File: src/rtl/cnn_pkg.sv
// Shared definitions for the CNN accelerator layer scheduler: layer types,
// descriptor word0 field positions, sequencer state encodings and decoded fields.
package cnn_pkg;

    localparam int DESC_WORDS = 4;

    localparam logic [1:0] LT_CONV = 2'd0;
    localparam logic [1:0] LT_POOL = 2'd1;
    localparam logic [1:0] LT_FC   = 2'd2;
    localparam logic [1:0] LT_RSVD = 2'd3;

    localparam int W0_TYPE_LSB   = 30;
    localparam int W0_KNLS_LSB   = 25;
    localparam int W0_DEPTH_LSB  = 20;
    localparam int W0_WIDTH_LSB  = 14;
    localparam int W0_HEIGHT_LSB = 8;
    localparam int W0_LAST_BIT   = 0;

    localparam logic [4:0] MAX_CH       = 5'd16;
    localparam logic [5:0] MIN_CONV_DIM = 6'd5;

    typedef enum logic [2:0] {
        ST_IDLE   = 3'd0,
        ST_FETCH  = 3'd1,
        ST_CHECK  = 3'd2,
        ST_LAUNCH = 3'd3,
        ST_WAIT   = 3'd4,
        ST_NEXT   = 3'd5,
        ST_DONE   = 3'd6,
        ST_ERR    = 3'd7
    } state_t;

    typedef struct packed {
        logic [1:0] ltype;
        logic [4:0] num_knls;
        logic [4:0] depth;
        logic [5:0] width;
        logic [5:0] height;
        logic       last;
        logic       valid;
    } desc_t;

    // Kernel and channel counts are legal only in 1..16.
    function automatic logic ch_in_range(input logic [4:0] v);
        return (v != 5'd0) && (v <= MAX_CH);
    endfunction

endpackage

File: src/rtl/layer_desc_decode.sv
// Combinational decode and legality check of a layer descriptor's first word.
module layer_desc_decode
    import cnn_pkg::*;
(
    input  logic [31:0] word0,
    output desc_t       desc
);

    logic unused_s;
    logic conv_too_small_s;

    assign unused_s = ^word0[7:1];

    // Field extraction plus the reject rules applied before an engine launch.
    always_comb begin
        desc          = '0;
        desc.ltype    = word0[W0_TYPE_LSB +: 2];
        desc.num_knls = word0[W0_KNLS_LSB +: 5];
        desc.depth    = word0[W0_DEPTH_LSB +: 5];
        desc.width    = word0[W0_WIDTH_LSB +: 6];
        desc.height   = word0[W0_HEIGHT_LSB +: 6];
        desc.last     = word0[W0_LAST_BIT];
        conv_too_small_s = (desc.ltype == LT_CONV) &&
                           ((desc.width < MIN_CONV_DIM) || (desc.height < MIN_CONV_DIM));
        desc.valid    = (desc.ltype != LT_RSVD) && ch_in_range(desc.num_knls) &&
                        ch_in_range(desc.depth) && !conv_too_small_s;
    end

endmodule

File: src/rtl/layer_sequencer.sv
// Walks the DRAM layer-descriptor table, publishes each layer's configuration
// to the engines, launches the selected engine and waits for its completion.
module layer_sequencer
    import cnn_pkg::*;
#(
    parameter  int DATA_WIDTH = 32,
    parameter  int ADDR_WIDTH = 18,
    parameter  int MAX_LAYERS = 8,
    parameter  int DESC_WORDS = cnn_pkg::DESC_WORDS,
    localparam int LIDX_W     = $clog2(MAX_LAYERS)
) (
    input  logic                  clk,
    input  logic                  srstn,
    input  logic                  start,
    input  logic [ADDR_WIDTH-1:0] desc_base,
    input  logic                  dram_valid,
    input  logic [DATA_WIDTH-1:0] data_in,
    output logic [ADDR_WIDTH-1:0] fetch_addr,
    output logic                  fetch_en_rd,
    output logic                  fetch_active,
    output logic [1:0]            eng_sel,
    output logic                  eng_enable,
    input  logic                  eng_done,
    output logic [4:0]            cfg_num_knls,
    output logic [4:0]            cfg_depth,
    output logic [5:0]            cfg_ifmap_width,
    output logic [5:0]            cfg_ifmap_height,
    output logic [ADDR_WIDTH-1:0] cfg_wts_base,
    output logic [ADDR_WIDTH-1:0] cfg_ifmap_base,
    output logic [ADDR_WIDTH-1:0] cfg_ofmap_base,
    output logic                  busy,
    output logic                  done,
    output logic                  err,
    output logic [LIDX_W-1:0]     layer_idx
);

    state_t                state_r, state_s;
    logic [2:0]            cnt_r;
    logic [ADDR_WIDTH-1:0] base_r;
    logic [DATA_WIDTH-1:0] word0_r;
    logic [ADDR_WIDTH-1:0] word1_r, word2_r, word3_r;
    desc_t                 desc_s;

    layer_desc_decode u_decode (
        .word0 (word0_r[31:0]),
        .desc  (desc_s)
    );

    // State register.
    always_ff @(posedge clk) begin
        if (!srstn) begin
            state_r <= ST_IDLE;
        end else begin
            state_r <= state_s;
        end
    end

    // Next-state logic.
    always_comb begin
        state_s = state_r;
        case (state_r)
            ST_IDLE:   state_s = (start && dram_valid) ? ST_FETCH : ST_IDLE;
            ST_FETCH:  state_s = (cnt_r == 3'd4) ? ST_CHECK : ST_FETCH;
            ST_CHECK:  state_s = desc_s.valid ? ST_LAUNCH : ST_ERR;
            ST_LAUNCH: state_s = ST_WAIT;
            ST_WAIT:   state_s = eng_done ? ST_NEXT : ST_WAIT;
            ST_NEXT:   state_s = (desc_s.last || (layer_idx == LIDX_W'(MAX_LAYERS - 1)))
                                 ? ST_DONE : ST_FETCH;
            ST_DONE:   state_s = ST_IDLE;
            ST_ERR:    state_s = ST_IDLE;
            default:   state_s = ST_IDLE;
        endcase
    end

    // Moore outputs decoded from the state register.
    always_comb begin
        fetch_active = 1'b0;
        fetch_en_rd  = 1'b0;
        fetch_addr   = '0;
        eng_enable   = 1'b0;
        done         = 1'b0;
        busy         = (state_r != ST_IDLE);
        case (state_r)
            ST_FETCH: begin
                fetch_active = 1'b1;
                if (cnt_r != 3'd4) begin
                    fetch_en_rd = 1'b1;
                    fetch_addr  = base_r + ADDR_WIDTH'(layer_idx) * ADDR_WIDTH'(DESC_WORDS)
                                  + ADDR_WIDTH'(cnt_r);
                end else begin
                    fetch_en_rd = 1'b0;
                    fetch_addr  = '0;
                end
            end
            ST_LAUNCH: eng_enable = 1'b1;
            ST_DONE:   done       = 1'b1;
            default:   eng_enable = 1'b0;
        endcase
    end

    // Fetch beat counter: read requests on 0..3, last data beat lands on 4.
    always_ff @(posedge clk) begin
        if (!srstn) begin
            cnt_r <= 3'd0;
        end else if ((state_r == ST_FETCH) && (cnt_r != 3'd4)) begin
            cnt_r <= cnt_r + 3'd1;
        end else begin
            cnt_r <= 3'd0;
        end
    end

    // Capture returning words; data trails its request by one cycle.
    always_ff @(posedge clk) begin
        if (!srstn) begin
            word0_r <= '0;
            word1_r <= '0;
            word2_r <= '0;
            word3_r <= '0;
        end else if (state_r == ST_FETCH) begin
            case (cnt_r)
                3'd1:    word0_r <= data_in;
                3'd2:    word1_r <= data_in[ADDR_WIDTH-1:0];
                3'd3:    word2_r <= data_in[ADDR_WIDTH-1:0];
                3'd4:    word3_r <= data_in[ADDR_WIDTH-1:0];
                default: word0_r <= word0_r;
            endcase
        end else begin
            word0_r <= word0_r;
        end
    end

    // Run bookkeeping: table base, layer index and the sticky error flag.
    always_ff @(posedge clk) begin
        if (!srstn) begin
            base_r    <= '0;
            layer_idx <= '0;
            err       <= 1'b0;
        end else if ((state_r == ST_IDLE) && (state_s == ST_FETCH)) begin
            base_r    <= desc_base;
            layer_idx <= '0;
            err       <= 1'b0;
        end else if ((state_r == ST_NEXT) && (state_s == ST_FETCH)) begin
            layer_idx <= layer_idx + LIDX_W'(1);
        end else if ((state_r == ST_CHECK) && (state_s == ST_ERR)) begin
            err <= 1'b1;
        end else begin
            err <= err;
        end
    end

    // Engine configuration changes only when a legal descriptor is accepted.
    always_ff @(posedge clk) begin
        if (!srstn) begin
            eng_sel          <= 2'd0;
            cfg_num_knls     <= 5'd0;
            cfg_depth        <= 5'd0;
            cfg_ifmap_width  <= 6'd0;
            cfg_ifmap_height <= 6'd0;
            cfg_wts_base     <= '0;
            cfg_ifmap_base   <= '0;
            cfg_ofmap_base   <= '0;
        end else if ((state_r == ST_CHECK) && desc_s.valid) begin
            eng_sel          <= desc_s.ltype;
            cfg_num_knls     <= desc_s.num_knls;
            cfg_depth        <= desc_s.depth;
            cfg_ifmap_width  <= desc_s.width;
            cfg_ifmap_height <= desc_s.height;
            cfg_wts_base     <= word1_r;
            cfg_ifmap_base   <= word2_r;
            cfg_ofmap_base   <= word3_r;
        end else begin
            eng_sel <= eng_sel;
        end
    end

endmodule
File: config.mk
export PLATFORM = ihp-sg13g2
export DESIGN_NAME = layer_sequencer
export DESIGN_NICKNAME = d
export VERILOG_FILES = /design/src/rtl/cnn_pkg.sv /design/src/rtl/layer_desc_decode.sv /design/src/rtl/layer_sequencer.sv
export SDC_FILE = /design/constraint.sdc
export NUM_CORES = 1
export LEC_CHECK = 0
export ABC_AREA = 1
export BUFFER_PORTS_ARGS = -buffer_cell sg13g2_buf_2
export CAP_MARGIN = 20
export CELL_PAD_IN_SITES_DETAIL_PLACEMENT = 1
export CELL_PAD_IN_SITES_GLOBAL_PLACEMENT = 2
export CORE_UTILIZATION = 40
export CTS_CLUSTER_DIAMETER = 100
export DETAILED_ROUTE_END_ITERATION = 8
export PLACE_DENSITY = 0.93
export SYNTH_ARGS = -nofsm -noshare
export SYNTH_HDL_FRONTEND = slang
export SYNTH_HIERARCHICAL = 1
export SYNTH_SLANG_ARGS = --single-unit
export TNS_END_PERCENT = 50
File: constraint.sdc
create_clock -name clk -period 4.67 [get_ports clk]
set_clock_uncertainty 0.15 [all_clocks]
set_input_delay 0 -clock clk [delete_from_list [all_inputs] [get_ports clk]]
set_output_delay 0 -clock clk [all_outputs]
set_load 0.02 [all_outputs]
# Yosys cells after proc, flatten, opt, wreduce, memory -nomap -nowiden
# Cells that the tools add are included.
dict set report op_classes {
  n_addsub 4
  n_mul 0
  n_shift 0
  div 0
  eq_ne 16
  n_lt_le_gt_ge 4
  reduce_logical 28
  bitwise_logic 2
  mux 13
}
# op n
set op_table {}
lappend op_table {{18-bit 2-to-1 mux} 2}
lappend op_table {{3-bit equality test (second input constant)} 7}
lappend op_table {{3-bit case mux with 7 select lines} 1}
lappend op_table {{18-bit by 3-bit adder with 18-bit output} 1}
lappend op_table {{18-bit by 5-bit adder with 18-bit output} 1}
lappend op_table {{3-bit by 2-bit equality test with 1-bit output (second input constant)} 4}
lappend op_table {{1-bit logical AND} 12}
lappend op_table {{6-bit by 3-bit < comparator with 1-bit output (second input constant)} 2}
lappend op_table {{2-bit AND reduction} 6}
lappend op_table {{5-bit less-or-equal comparator (second input constant)} 2}
lappend op_table {{5-bit nonzero test} 2}
lappend op_table {{3-bit by 1-bit equality test with 1-bit output (second input constant)} 3}
lappend op_table {{1-bit 2-to-1 mux} 7}
lappend op_table {{3-bit by 1-bit adder with 3-bit output (second input constant)} 2}
lappend op_table {{3-bit 2-to-1 mux} 2}
lappend op_table {{2-bit OR reduction} 2}
lappend op_table {{3-bit zero test} 1}
lappend op_table {{3-bit inequality test (second input constant)} 1}
lappend op_table {{3-bit nonzero test} 1}
lappend op_table {{2-bit zero test} 1}
lappend op_table {{1-bit logical OR} 2}
lappend op_table {{2-bit 2-to-1 mux} 1}
lappend op_table {{2-bit inequality test (second input constant)} 1}
lappend op_table {{1-bit inverter} 2}
lappend op_table {{1-bit zero test} 1}
dict set report totals {
  out_inout_bits 105
  latch_bits 0
  mem_bits_rw 0
  input_bits 55
  reg_bits 192
  memories 0
  romBits 0
}

# Longest topological paths before layout
# Gate-level depths: netlist (run 1).
dict set report depth {
  ltp_word 11
  mapped_depth 19
}

# Modules after synthesis
# Netlist (run 1), hierarchy kept.
# module area_per_inst_um2 seq_area_each_um2 instances cells_per_inst
set modules_own_cells {}
lappend modules_own_cells {layer_sequencer 15531.3 9405.8 1 958}
lappend modules_own_cells {layer_desc_decode 391.9 0.0 1 50}

# Worst setup path before layout (run 1)
# Ideal clock, no wire load.
dict set report synth_path {
  path_type {reg-to-output}
  start {reg cnt_r[0]}
  end {out fetch_addr[17]}
  path_stages_with_launch 18
  slack_ps 2782
  required_ps 4520
  path_buffers 1
  arrival_time_ps 1738
  path_cell_list {dfrbpq_1 > buf_16 > nand2_2 > o21ai_1 > nor2b_2 > nand2_2 > nand2_2 > nand2_2 > nand2_2 > nand2_2 > nand2_2 > nand4_1 > nor3_2 > nand4_1 > nor3_2 > nand2_2 > nand2_2 > nor2b_2}
}
dict set report synth_via {
  elab_chain_len 3
  elab_cells_between_ends 4
  classes_between {add/sub (1); eq/ne (1); mux (2)}
}
# item line_no
set synth_lines {}
lappend synth_lines {{from (decl)} layer_sequencer.sv:38} ;# logic [2:0] cnt_r;
lappend synth_lines {{from (signal assigned)} layer_sequencer.sv:106} ;# cnt_r <= cnt_r + 3'd1;
lappend synth_lines {{18-bit by 3-bit adder with 18-bit output or 3-bit inequality test (tied branches)} {layer_sequencer.sv:89, layer_sequencer.sv:86}}
lappend synth_lines {{18-bit 2-to-1 mux (*)} layer_sequencer.sv:86} ;# if (cnt_r != 3'd4) begin
lappend synth_lines {{18-bit 2-to-1 mux (*)} layer_sequencer.sv:83} ;# case (state_r)
lappend synth_lines {{to (decl)} layer_sequencer.sv:18} ;# output logic [ADDR_WIDTH-1:0] fetch_addr,
# Mark *: on every way between the ends. The rest lies on a longest branch, timed or not.

# Worst setup path in the final report (run 1)
# Ends and elaborated chain as after synthesis.

==> results.sh, run 1 <==
export IMPL_ir_worst_vdd_uv=2530
export IMPL_cts_buffers_inserted=49
export IMPL_track_usage_pct=8.54
export IMPL_clk_pin_slew_ns=0.03
export IMPL_hold_viol=0
export IMPL_area_growth_pct=33.8
export IMPL_finalCriticalPeriod_ns=2.63
export IMPL_swShare_pct=15.7
export IMPL_relSlewSlack_pct=82.7
export IMPL_cts_hold_buf=61
export IMPL_final_cell_mix="inv_1, dfrbpq_1, tiehi"
export IMPL_fp_row_count=51
export IMPL_cts_setup_buffers=0
export IMPL_fin_tns_setup_ns=0
export IMPL_drive_gt1_share_pct=16.1
export IMPL_cts_sinks=185
export IMPL_grt_pass1_vias=8140
export IMPL_internal_power_mw=3.25
export IMPL_via_per_inst=5.10
export IMPL_fmax_ghz=0.380
export IMPL_syn_cell_area_um2=15400
export IMPL_finalSetupViolations=0
export IMPL_die_area_um2=53500
export IMPL_setup_ws_ns=2.04
export IMPL_cp_max_fo=8
export IMPL_antenna_cells=0
export IMPL_fin_crit_sh_pct=56.4
export IMPL_total_power_mw=3.86
export IMPL_p_switching_uw=604
export IMPL_utilization_pct=54.6
export IMPL_critPathKind="reg -> out"
export IMPL_firstDrtPassIters=4
export IMPL_root_buffer="buf_8"
export IMPL_leakagePower_nw=1060
export IMPL_drt_wirelength_per_cell_um=23.9
export IMPL_slew_viol_final=0
export IMPL_io_pins=160
export IMPL_grt_ovfl_total=0
export IMPL_drtAntennaViolNets=0
export IMPL_pwr_share_comb_pct=4.1
export IMPL_die_x_um=231
export IMPL_rsz0062_at_grt="no"
export IMPL_violations="max-fanout violations"
export IMPL_cts_resized_gates=0
export IMPL_grt_pass1_wl_um=54300
export IMPL_hold_path_class="in -> reg"
export IMPL_yosys_warnings=4
export IMPL_syn_inst=980
export IMPL_drt_iter0_drc=308
export IMPL_cts_buffer_depth=3
export IMPL_core_area_um2=37800
export IMPL_outcome="finished with violations"
export IMPL_whs_ns=0.0421
export IMPL_critPathArrivalTime_ns=2.48
export IMPL_io_buffers=159
export IMPL_antenna_found_initial=0
export IMPL_globalplace_congestion=0.550
export IMPL_required_ns=4.52
export IMPL_p_clk_share_pct=39.6
export IMPL_worstSkewPairLatency_ns=0.37
export IMPL_fin_nets=1483
export IMPL_place_ws_ns=2.45
export IMPL_mostFrequentLayoutCell="inv_1"
export IMPL_maxCapViolCount=0
export IMPL_grt_max_degree=17
export IMPL_htreeDepth=5
export IMPL_start_util_pct=40.8
export IMPL_hpwl_um=25700
export IMPL_drcViolationCount=0
export IMPL_cp_end_kind="primary output"
export IMPL_powerDensity_nw_per_um2=187
export IMPL_tightest_slew_ns=0.434
export IMPL_avgSynthCellArea_um2=15.7
export IMPL_pwr_share_seq_pct=56.4
export IMPL_start_kind="register"
export IMPL_cts_tree="done"
export IMPL_vias=7312
export IMPL_dieHeight_um=231
export IMPL_drv_fanout=1
export IMPL_finalWirelength_um=34300
export IMPL_n_tap_cell=0
## metal layers
metal | vias to the layer above | GRT usage [%] | wire [um]
Metal1 | 3996 | - | -
Metal2 | 3274 | 22.3 | 19500
Metal3 | 42 | 12.9 | 14400
Metal4 | 0 | 0.0324 | 367
Metal5 | - | 0 | 0
## power by group through the flow
| stage | logic, mW | clock network [mW] | registers, mW |
|---|---|---|---|
| 2_1_floorplan | 0.0753 | 0 | 2.19 |
| 3_3_place_gp | 0.118 | 0 | 2.19 |
| 3_5_place_dp | 0.120 | 0 | 2.19 |
| 4_1_cts | 0.153 | 1.55 | 2.17 |
| 5_1_grt | 0.177 | 1.61 | 2.17 |
| 6_report | 0.157 | 1.53 | 2.17 |
## registers in the layout, indices dropped and copies added, names as in the netlist, 5 cells and up
name	flops
base_r	18
word0_r	25
cfg_wts_base	18
cfg_depth	5
cfg_ifmap_base	18
cfg_ifmap_width	6
word2_r	18
word1_r	18
word3_r	18
cfg_ofmap_base	18
cfg_ifmap_height	6
cfg_num_knls	5
## cell type report
type | count | area [um2]
fill | 2586 | 17100
timing repair buffer | 303 | 3040
multi-input combinational | 503 | 4530
sequential | 185 | 9060
tie | 185 | 1340
inverter | 201 | 1100
clock buffer | 49 | 1500
clock inverter | 7 | 38.1
## final timing paths
path	startpoint	endpoint	slack, ns	cells past startpoint
worst max-delay path	cnt_r[0]$_SDFF_PN0_	fetch_addr[17]	2.04	17
worst min-delay path	desc_base[0]	base_r[0]$_SDFFE_PN0P_	0.04	4
worst min register to register	cfg_wts_base[4]$_SDFFE_PN0P_	cfg_wts_base[4]$_SDFFE_PN0P_	0.13	2
worst max register to register	state_r[0]$_SDFF_PN0_	word0_r[8]$_SDFFE_PN0P_	2.52	9
## stage by stage
step                      instances  cell area (um2)
after floorplan                1164            16800
after global placement         1316            18100
after detailed placement       1316            18100
after CTS                      1433            20600
after global routing           1433            20600
final                          1433            20600
## critical path, cell delays in order (launching register included)
cell and delay (ns):
dfrbpq_1 0.28, nand2_2 0.10, o21ai_1 0.14, nor2b_2 0.16, nand2_2 0.07, nand2_2 0.04
nand2_2 0.05, nand2_2 0.04, nand2_2 0.06, nand2_2 0.05, nand4_1 0.20, nor3_2 0.17
nand4_1 0.22, nor3_2 0.19, nand2_2 0.09, nand2_2 0.04, nor2b_2 0.10, buf_2 0.11
Note: power is estimated with default switching activity, not from simulation.
==> inputs of run 2 (changes only) <==
- CORE_UTILIZATION: 40 -> 33
- PLACE_DENSITY: 0.93 -> 0.83
- clock period: 4.67 -> 2.25 ns (I/O delays scaled with it)
==> run 2 against run 1 <==
The flow finishes with violations (max-fanout violations, negative setup slack); worst hold slack lost 0.014 ns; cell count grew 6.8%; first-iteration DRC count shrank 5.2%; die area grew 18%; largest cell class unchanged.
==> results.sh, run 2 (synthesis gave the netlist of run 1 again) <==
export IMPL_outcome="finished with violations"
export IMPL_violations="max-fanout violations, negative setup slack"
export IMPL_antenna_found_initial=0
export IMPL_mostFrequentLayoutCell="inv_1"
export IMPL_start_kind="register"
export IMPL_final_cell_mix="inv_1, tiehi, o21ai_1"
export IMPL_worstSkewPairLatency_ns=0.37
export IMPL_antenna_cells=0
export IMPL_crit_family="buffers and inverters"
export IMPL_cts_buffer_depth=3
export IMPL_start_util_pct=33.8
export IMPL_io_pins=160
export IMPL_track_usage_pct=8.00
export IMPL_startpoint="layer_idx[0]$_SDFFE_PP0P_"
export IMPL_drv_fanout=1
export IMPL_utilization_pct=47.4
export IMPL_cp_max_fo=4
export IMPL_grt_pass1_wl_um=58500
export IMPL_hpwl_um=26600
export IMPL_root_buffer="buf_8"
export IMPL_vias=7762
export IMPL_slew_viol_final=0
export IMPL_die_x_um=251
export IMPL_finalWirelength_um=37800
export IMPL_fp_row_count=56
export IMPL_drcViolationCount=0
export IMPL_maxCapViolCount=0
export IMPL_cpMostUsedCell="buf_1"
export IMPL_critPathKind="reg -> out"
export IMPL_place_ws_ns=0.129
export IMPL_firstDrtPassIters=4
export IMPL_rsz0062_at_grt="yes"
export IMPL_htreeDepth=5
export IMPL_slowest_delay_ns=0.23
export IMPL_grt_pass1_vias=8457
export IMPL_fin_crit_sh_pct=113
export IMPL_drt_iter0_drc=292
export IMPL_setup_ws_ns=-0.288
export IMPL_crit_buf_inv=14
export IMPL_leakagePower_nw=1490
export IMPL_placed_cell_area_um2=18200
export IMPL_finalSetupViolations=7
export IMPL_grt_ovfl_total=0
export IMPL_io_buffers=159
export IMPL_relSlewSlack_pct=86.8
export IMPL_hp_start="desc_base[13]"
export IMPL_dieHeight_um=251
export IMPL_clk_pin_slew_ns=0.03
export IMPL_finalCriticalPeriod_ns=2.54
export IMPL_slowest_stage="dfrbpq_2"
export IMPL_cts_tree="done"
export IMPL_drtAntennaViolNets=0
export IMPL_finalInstanceArea_um2=21600
export IMPL_crit_chain="nand2_2 -> nand3_1 -> nand2_2 -> nor2b_2 -> nand2_2 -> nand2_2 -> nand2_2 -> nand2_2 -> nand2_2 -> buf_1 -> buf_8 -> buf_1 -> buf_1 -> buf_1 -> buf_1 -> buf_1 -> buf_1 -> buf_1 -> buf_1 -> buf_1 -> buf_1 -> buf_1 -> nor2b_2 -> buf_8"
export IMPL_critPathArrivalTime_ns=2.39
export IMPL_grt_max_degree=17
export IMPL_globalplace_congestion=0.532
export IMPL_tightest_slew_ns=0.330
export IMPL_cts_sinks=185
export IMPL_hold_viol=0
export IMPL_largest_reg_flops=25
export IMPL_rr_startpoint="state_r[1]$_SDFF_PN0_"
export IMPL_cts_buffers_inserted=49
export IMPL_required_ns=2.10
export IMPL_die_area_um2=63100
export IMPL_fmax_ghz=0.394
export IMPL_fin_nets=1580
export IMPL_multi_input_area_um2=4630
export IMPL_top_register="word0_r"
export IMPL_n_tap_cell=0
export IMPL_fillers=3191
export IMPL_powerDensity_nw_per_um2=373
export IMPL_area_growth_pct=40.2
export IMPL_drt_wirelength_per_cell_um=24.7
export IMPL_ir_worst_vdd_uv=11500
export IMPL_core_area_um2=45600
export IMPL_via_per_inst=5.07
export IMPL_seqCellArea_um2=9080
export IMPL_cp_end_kind="primary output"
export IMPL_drive_gt1_share_pct=17.9
export IMPL_hold_path_class="in -> reg"
[run 2: cell count changes in the layout (fill, tap and decap cells not counted), sizes merged]
cell         change
buf             +90
dlygate4sd3      +7
[run 2: final cells by class]
class                      instances  area share [%]
inverter                         201            5.15
clock buffer                      49            6.96
sequential                       185            42.0
tie                              185            6.21
multi-input combinational        503            21.4
clock inverter                     7           0.176
timing repair buffer             400            18.1
[run 2: through the flow]
step           setup TNS (ns)  power (mW)  hold WS [ns]  instances
2_1_floorplan               0        4.70       -0.0505       1164
3_3_place_gp                0        4.80        0.0143       1330
3_5_place_dp                0        4.80        0.0174       1330
4_1_cts                -0.345        8.10       0.00624       1540
5_1_grt                 -2.90        8.30        0.0326       1530
6_report                -1.43        8.06        0.0284       1530
[run 2: report_power, final]
group / internal (mW) / total, mW / switching (mW)
Combinational: 0.153 / 0.357 / 0.205
Sequential: 4.49 / 4.51 / 0.0177
Clock: 2.12 / 3.19 / 1.07
Total: 6.77 / 8.06 / 1.29
[run 2: layer usage]
layer | wire (um) | vias up | GRT usage (%)
Metal2 | 21600 | 3511 | 20.6
Metal5 | 0 | - | 0
Metal1 | - | 4190 | -
Metal3 | 15900 | 61 | 12.1
Metal4 | 299 | 0 | 0.193
[run 2: path summary, 6_finish.rpt]
kind	end	slack, ns	depth (start not counted)
max	fetch_addr[5]	-0.29	24
min reg2reg	cfg_ifmap_base[2]$_SDFFE_PN0P_	0.13	2
max reg2reg	base_r[7]$_SDFFE_PN0P_	0.29	8
min	base_r[13]$_SDFFE_PN0P_	0.03	4
[run 2: timing repair]
action / 4_1_cts / 5_1_grt
pin swaps: 14 / 15
setup endpoints to repair: 6 / 14
hold buffers: 68 / 0
endpoints found under the hold margin: 113 / 0
setup buffers: 86 / 21
gates resized for setup: 26 / 20
[run 2: tightest hold or removal path: cells and delay by family]
family                 cells  cell delay [ns]
AOI/OAI and AO/OA          1             0.05
buffers and inverters      3             0.46
==> inputs of run 3 (changes only) <==
- REMOVE_ABC_BUFFERS: unset -> 1
==> run 3 against run 2 <==
Clock power is essentially flat; via count grew 5.9%; largest cell class unchanged; count of clock-buffer cells in the layout did not move; core utilization grew 0.90 points; flip-flop and latch count is the same; the flow still finishes with violations (max-fanout violations, negative setup slack); cell count increased by 4.2%; critical path type unchanged.
==> results.sh, run 3 (synthesis gave the netlist of run 1 again) <==
export IMPL_hold_end="base_r[13]$_SDFFE_PN0P_"
export IMPL_placed_cell_area_um2=18200
export IMPL_hp_start="desc_base[13]"
export IMPL_antenna_found_initial=0
export IMPL_grt_pass1_wl_um=57400
export IMPL_final_cell_mix="buf_1, inv_1, tiehi"
export IMPL_die_area_um2=63100
export IMPL_drtAntennaViolNets=0
export IMPL_globalplace_congestion=0.518
export IMPL_drv_fanout=1
export IMPL_dieHeight_um=251
export IMPL_leakagePower_nw=1450
export IMPL_mostFrequentLayoutCell="buf_1"
export IMPL_drt_iter0_drc=449
export IMPL_cp_end_kind="primary output"
export IMPL_fillers=3216
export IMPL_drive_gt1_share_pct=17.2
export IMPL_via_per_inst=5.16
export IMPL_cts_tree="done"
export IMPL_setup_ws_ns=-0.615
export IMPL_tightest_slew_ns=0.443
export IMPL_io_pins=160
export IMPL_slowest_delay_ns=0.20
export IMPL_htreeDepth=5
export IMPL_whs_ns=0.0300
export IMPL_pwr_share_seq_pct=55.9
export IMPL_fmax_ghz=0.349
export IMPL_root_buffer="buf_8"
export IMPL_utilization_pct=48.3
export IMPL_drt_wirelength_per_cell_um=25.0
export IMPL_rsz0062_at_grt="yes"
export IMPL_top_register="word0_r"
export IMPL_fin_nets=1644
export IMPL_hold_depth=4
export IMPL_slowest_stage="dfrbpq_1"
export IMPL_critPathArrivalTime_ns=2.71
export IMPL_rrSetupSlack_ns=0.10
export IMPL_finalSetupViolations=14
export IMPL_cpMostUsedCell="buf_1"
export IMPL_finalInstanceArea_um2=22000
export IMPL_clk_pin_slew_ns=0.03
export IMPL_core_area_um2=45600
export IMPL_drcViolationCount=0
export IMPL_violations="max-fanout violations, negative setup slack"
export IMPL_relSlewSlack_pct=82.3
export IMPL_firstDrtPassIters=4
export IMPL_fp_row_count=56
export IMPL_total_power_mw=8.08
export IMPL_r2r_end="base_r[10]$_SDFFE_PN0P_"
export IMPL_largest_reg_flops=25
export IMPL_grt_ovfl_total=0
export IMPL_grt_pass1_vias=8636
export IMPL_hpwl_um=25400
export IMPL_worstSkewPairLatency_ns=0.37
export IMPL_p_switching_mw=1.31
export IMPL_internal_power_mw=6.76
export IMPL_vias=8222
export IMPL_powerDensity_nw_per_um2=367
export IMPL_final_cells=1594
export IMPL_crit_buf_inv=20
export IMPL_rr_startpoint="state_r[2]$_SDFF_PN0_"
export IMPL_antenna_cells=0
export IMPL_grt_max_degree=17
export IMPL_cp_max_fo=3
export IMPL_track_usage_pct=7.74
export IMPL_ir_worst_vdd_uv=4900
export IMPL_seqCellArea_um2=9080
export IMPL_cts_buffers_inserted=49
export IMPL_die_x_um=251
export IMPL_outcome="finished with violations"
export IMPL_critPathKind="reg -> out"
export IMPL_finalWirelength_um=39800
export IMPL_p_clk_share_pct=39.7
export IMPL_fin_tns_setup_ns=-4.37
export IMPL_area_growth_pct=42.9
export IMPL_pwr_share_comb_pct=4.4
export IMPL_start_kind="register"
export IMPL_finalCriticalPeriod_ns=2.86
export IMPL_hold_viol=0
export IMPL_fin_crit_sh_pct=127
export IMPL_maxCapViolCount=0
export IMPL_dp_cells=1335
export IMPL_swShare_pct=16.2
export IMPL_n_tap_cell=0
export IMPL_slew_viol_final=0
export IMPL_hold_path_class="in -> reg"
export IMPL_place_ws_ns=0.106
export IMPL_ff2ff_path_depth=8
export IMPL_crit_family="buffers and inverters"
export IMPL_required_ns=2.10
export IMPL_start_util_pct=33.8
export IMPL_multi_input_area_um2=4610
export IMPL_io_buffers=159
export IMPL_cts_buffer_depth=3
export IMPL_cts_sinks=185
export IMPL_crit_chain="nand2_2 -> o21ai_1 -> buf_1 -> buf_1 -> buf_1 -> buf_1 -> buf_1 -> buf_1 -> buf_1 -> buf_1 -> buf_1 -> buf_1 -> buf_1 -> buf_1 -> buf_1 -> buf_1 -> buf_1 -> buf_1 -> buf_1 -> buf_1 -> buf_2 -> a21oi_2 -> nor3_2 -> buf_2"
-- run 3: timing repair --
item                                    4_1_cts  5_1_grt
pin swaps                                    18       16
hold buffers                                 63        0
resized for setup                            17       30
setup buffers                                95       75
hold endpoints to repair                    117        0
cloned                                        0        0
endpoints found under the setup margin        6       12
-- run 3: metal layers --
| metal | up-vias | global-route usage, % | wire length (um) | share of wire [%] |
|---|---|---|---|---|
| Metal1 | 4317 | - | - | - |
| Metal5 | - | 0 | 1 | 0.0025 |
| Metal2 | 3752 | 19.7 | 22100 | 55 |
| Metal3 | 151 | 11.9 | 16100 | 41 |
| Metal4 | 2 | 0.103 | 1650 | 4.1 |
-- run 3: worst max-delay path by stage --
stage                                  start                         to  slack (ns)  depth (start not counted)
finish                   cnt_r[0]$_SDFF_PN0_              fetch_addr[2]       -0.61                         24
global route             cnt_r[0]$_SDFF_PN0_              fetch_addr[2]       -0.72                         24
CTS                      cnt_r[2]$_SDFF_PN0_             fetch_addr[17]       -0.10                         19
detailed placement       cnt_r[1]$_SDFF_PN0_             fetch_addr[17]        0.11                         17
global placement         cnt_r[1]$_SDFF_PN0_             fetch_addr[17]        0.18                         17
floorplan           word0_r[22]$_SDFFE_PN0P_  cfg_depth[0]$_SDFFE_PN0P_       -1.07                          8
-- run 3: final cells by class --
class                   instances  share of cell area [%]
clock buffers                  49                    6.83
clock inverters                 7                   0.173
inverters                     201                    5.06
multi-input cells             503                    20.9
flip-flops and latches        185                    41.2
tie cells                     185                    6.10
repair buffers                464                    19.7
-- run 3: power by group through the flow --
| stage | Clock (mW) | Sequential (mW) | Combinational (mW) |
|---|---|---|---|
| 2_1_floorplan | 0 | 4.55 | 0.122 |
| 5_1_grt | 3.42 | 4.51 | 0.394 |
| 6_report | 3.21 | 4.51 | 0.353 |
| 3_5_place_dp | 0 | 4.55 | 0.247 |
| 4_1_cts | 3.27 | 4.51 | 0.330 |
| 3_3_place_gp | 0 | 4.55 | 0.243 |
-- run 3: worst min-delay path, cell delays in order --
cell	delay (ns)
dlygate4sd3_1	0.36
buf_2	0.08
inv_1	0.03
a21oi_1	0.05
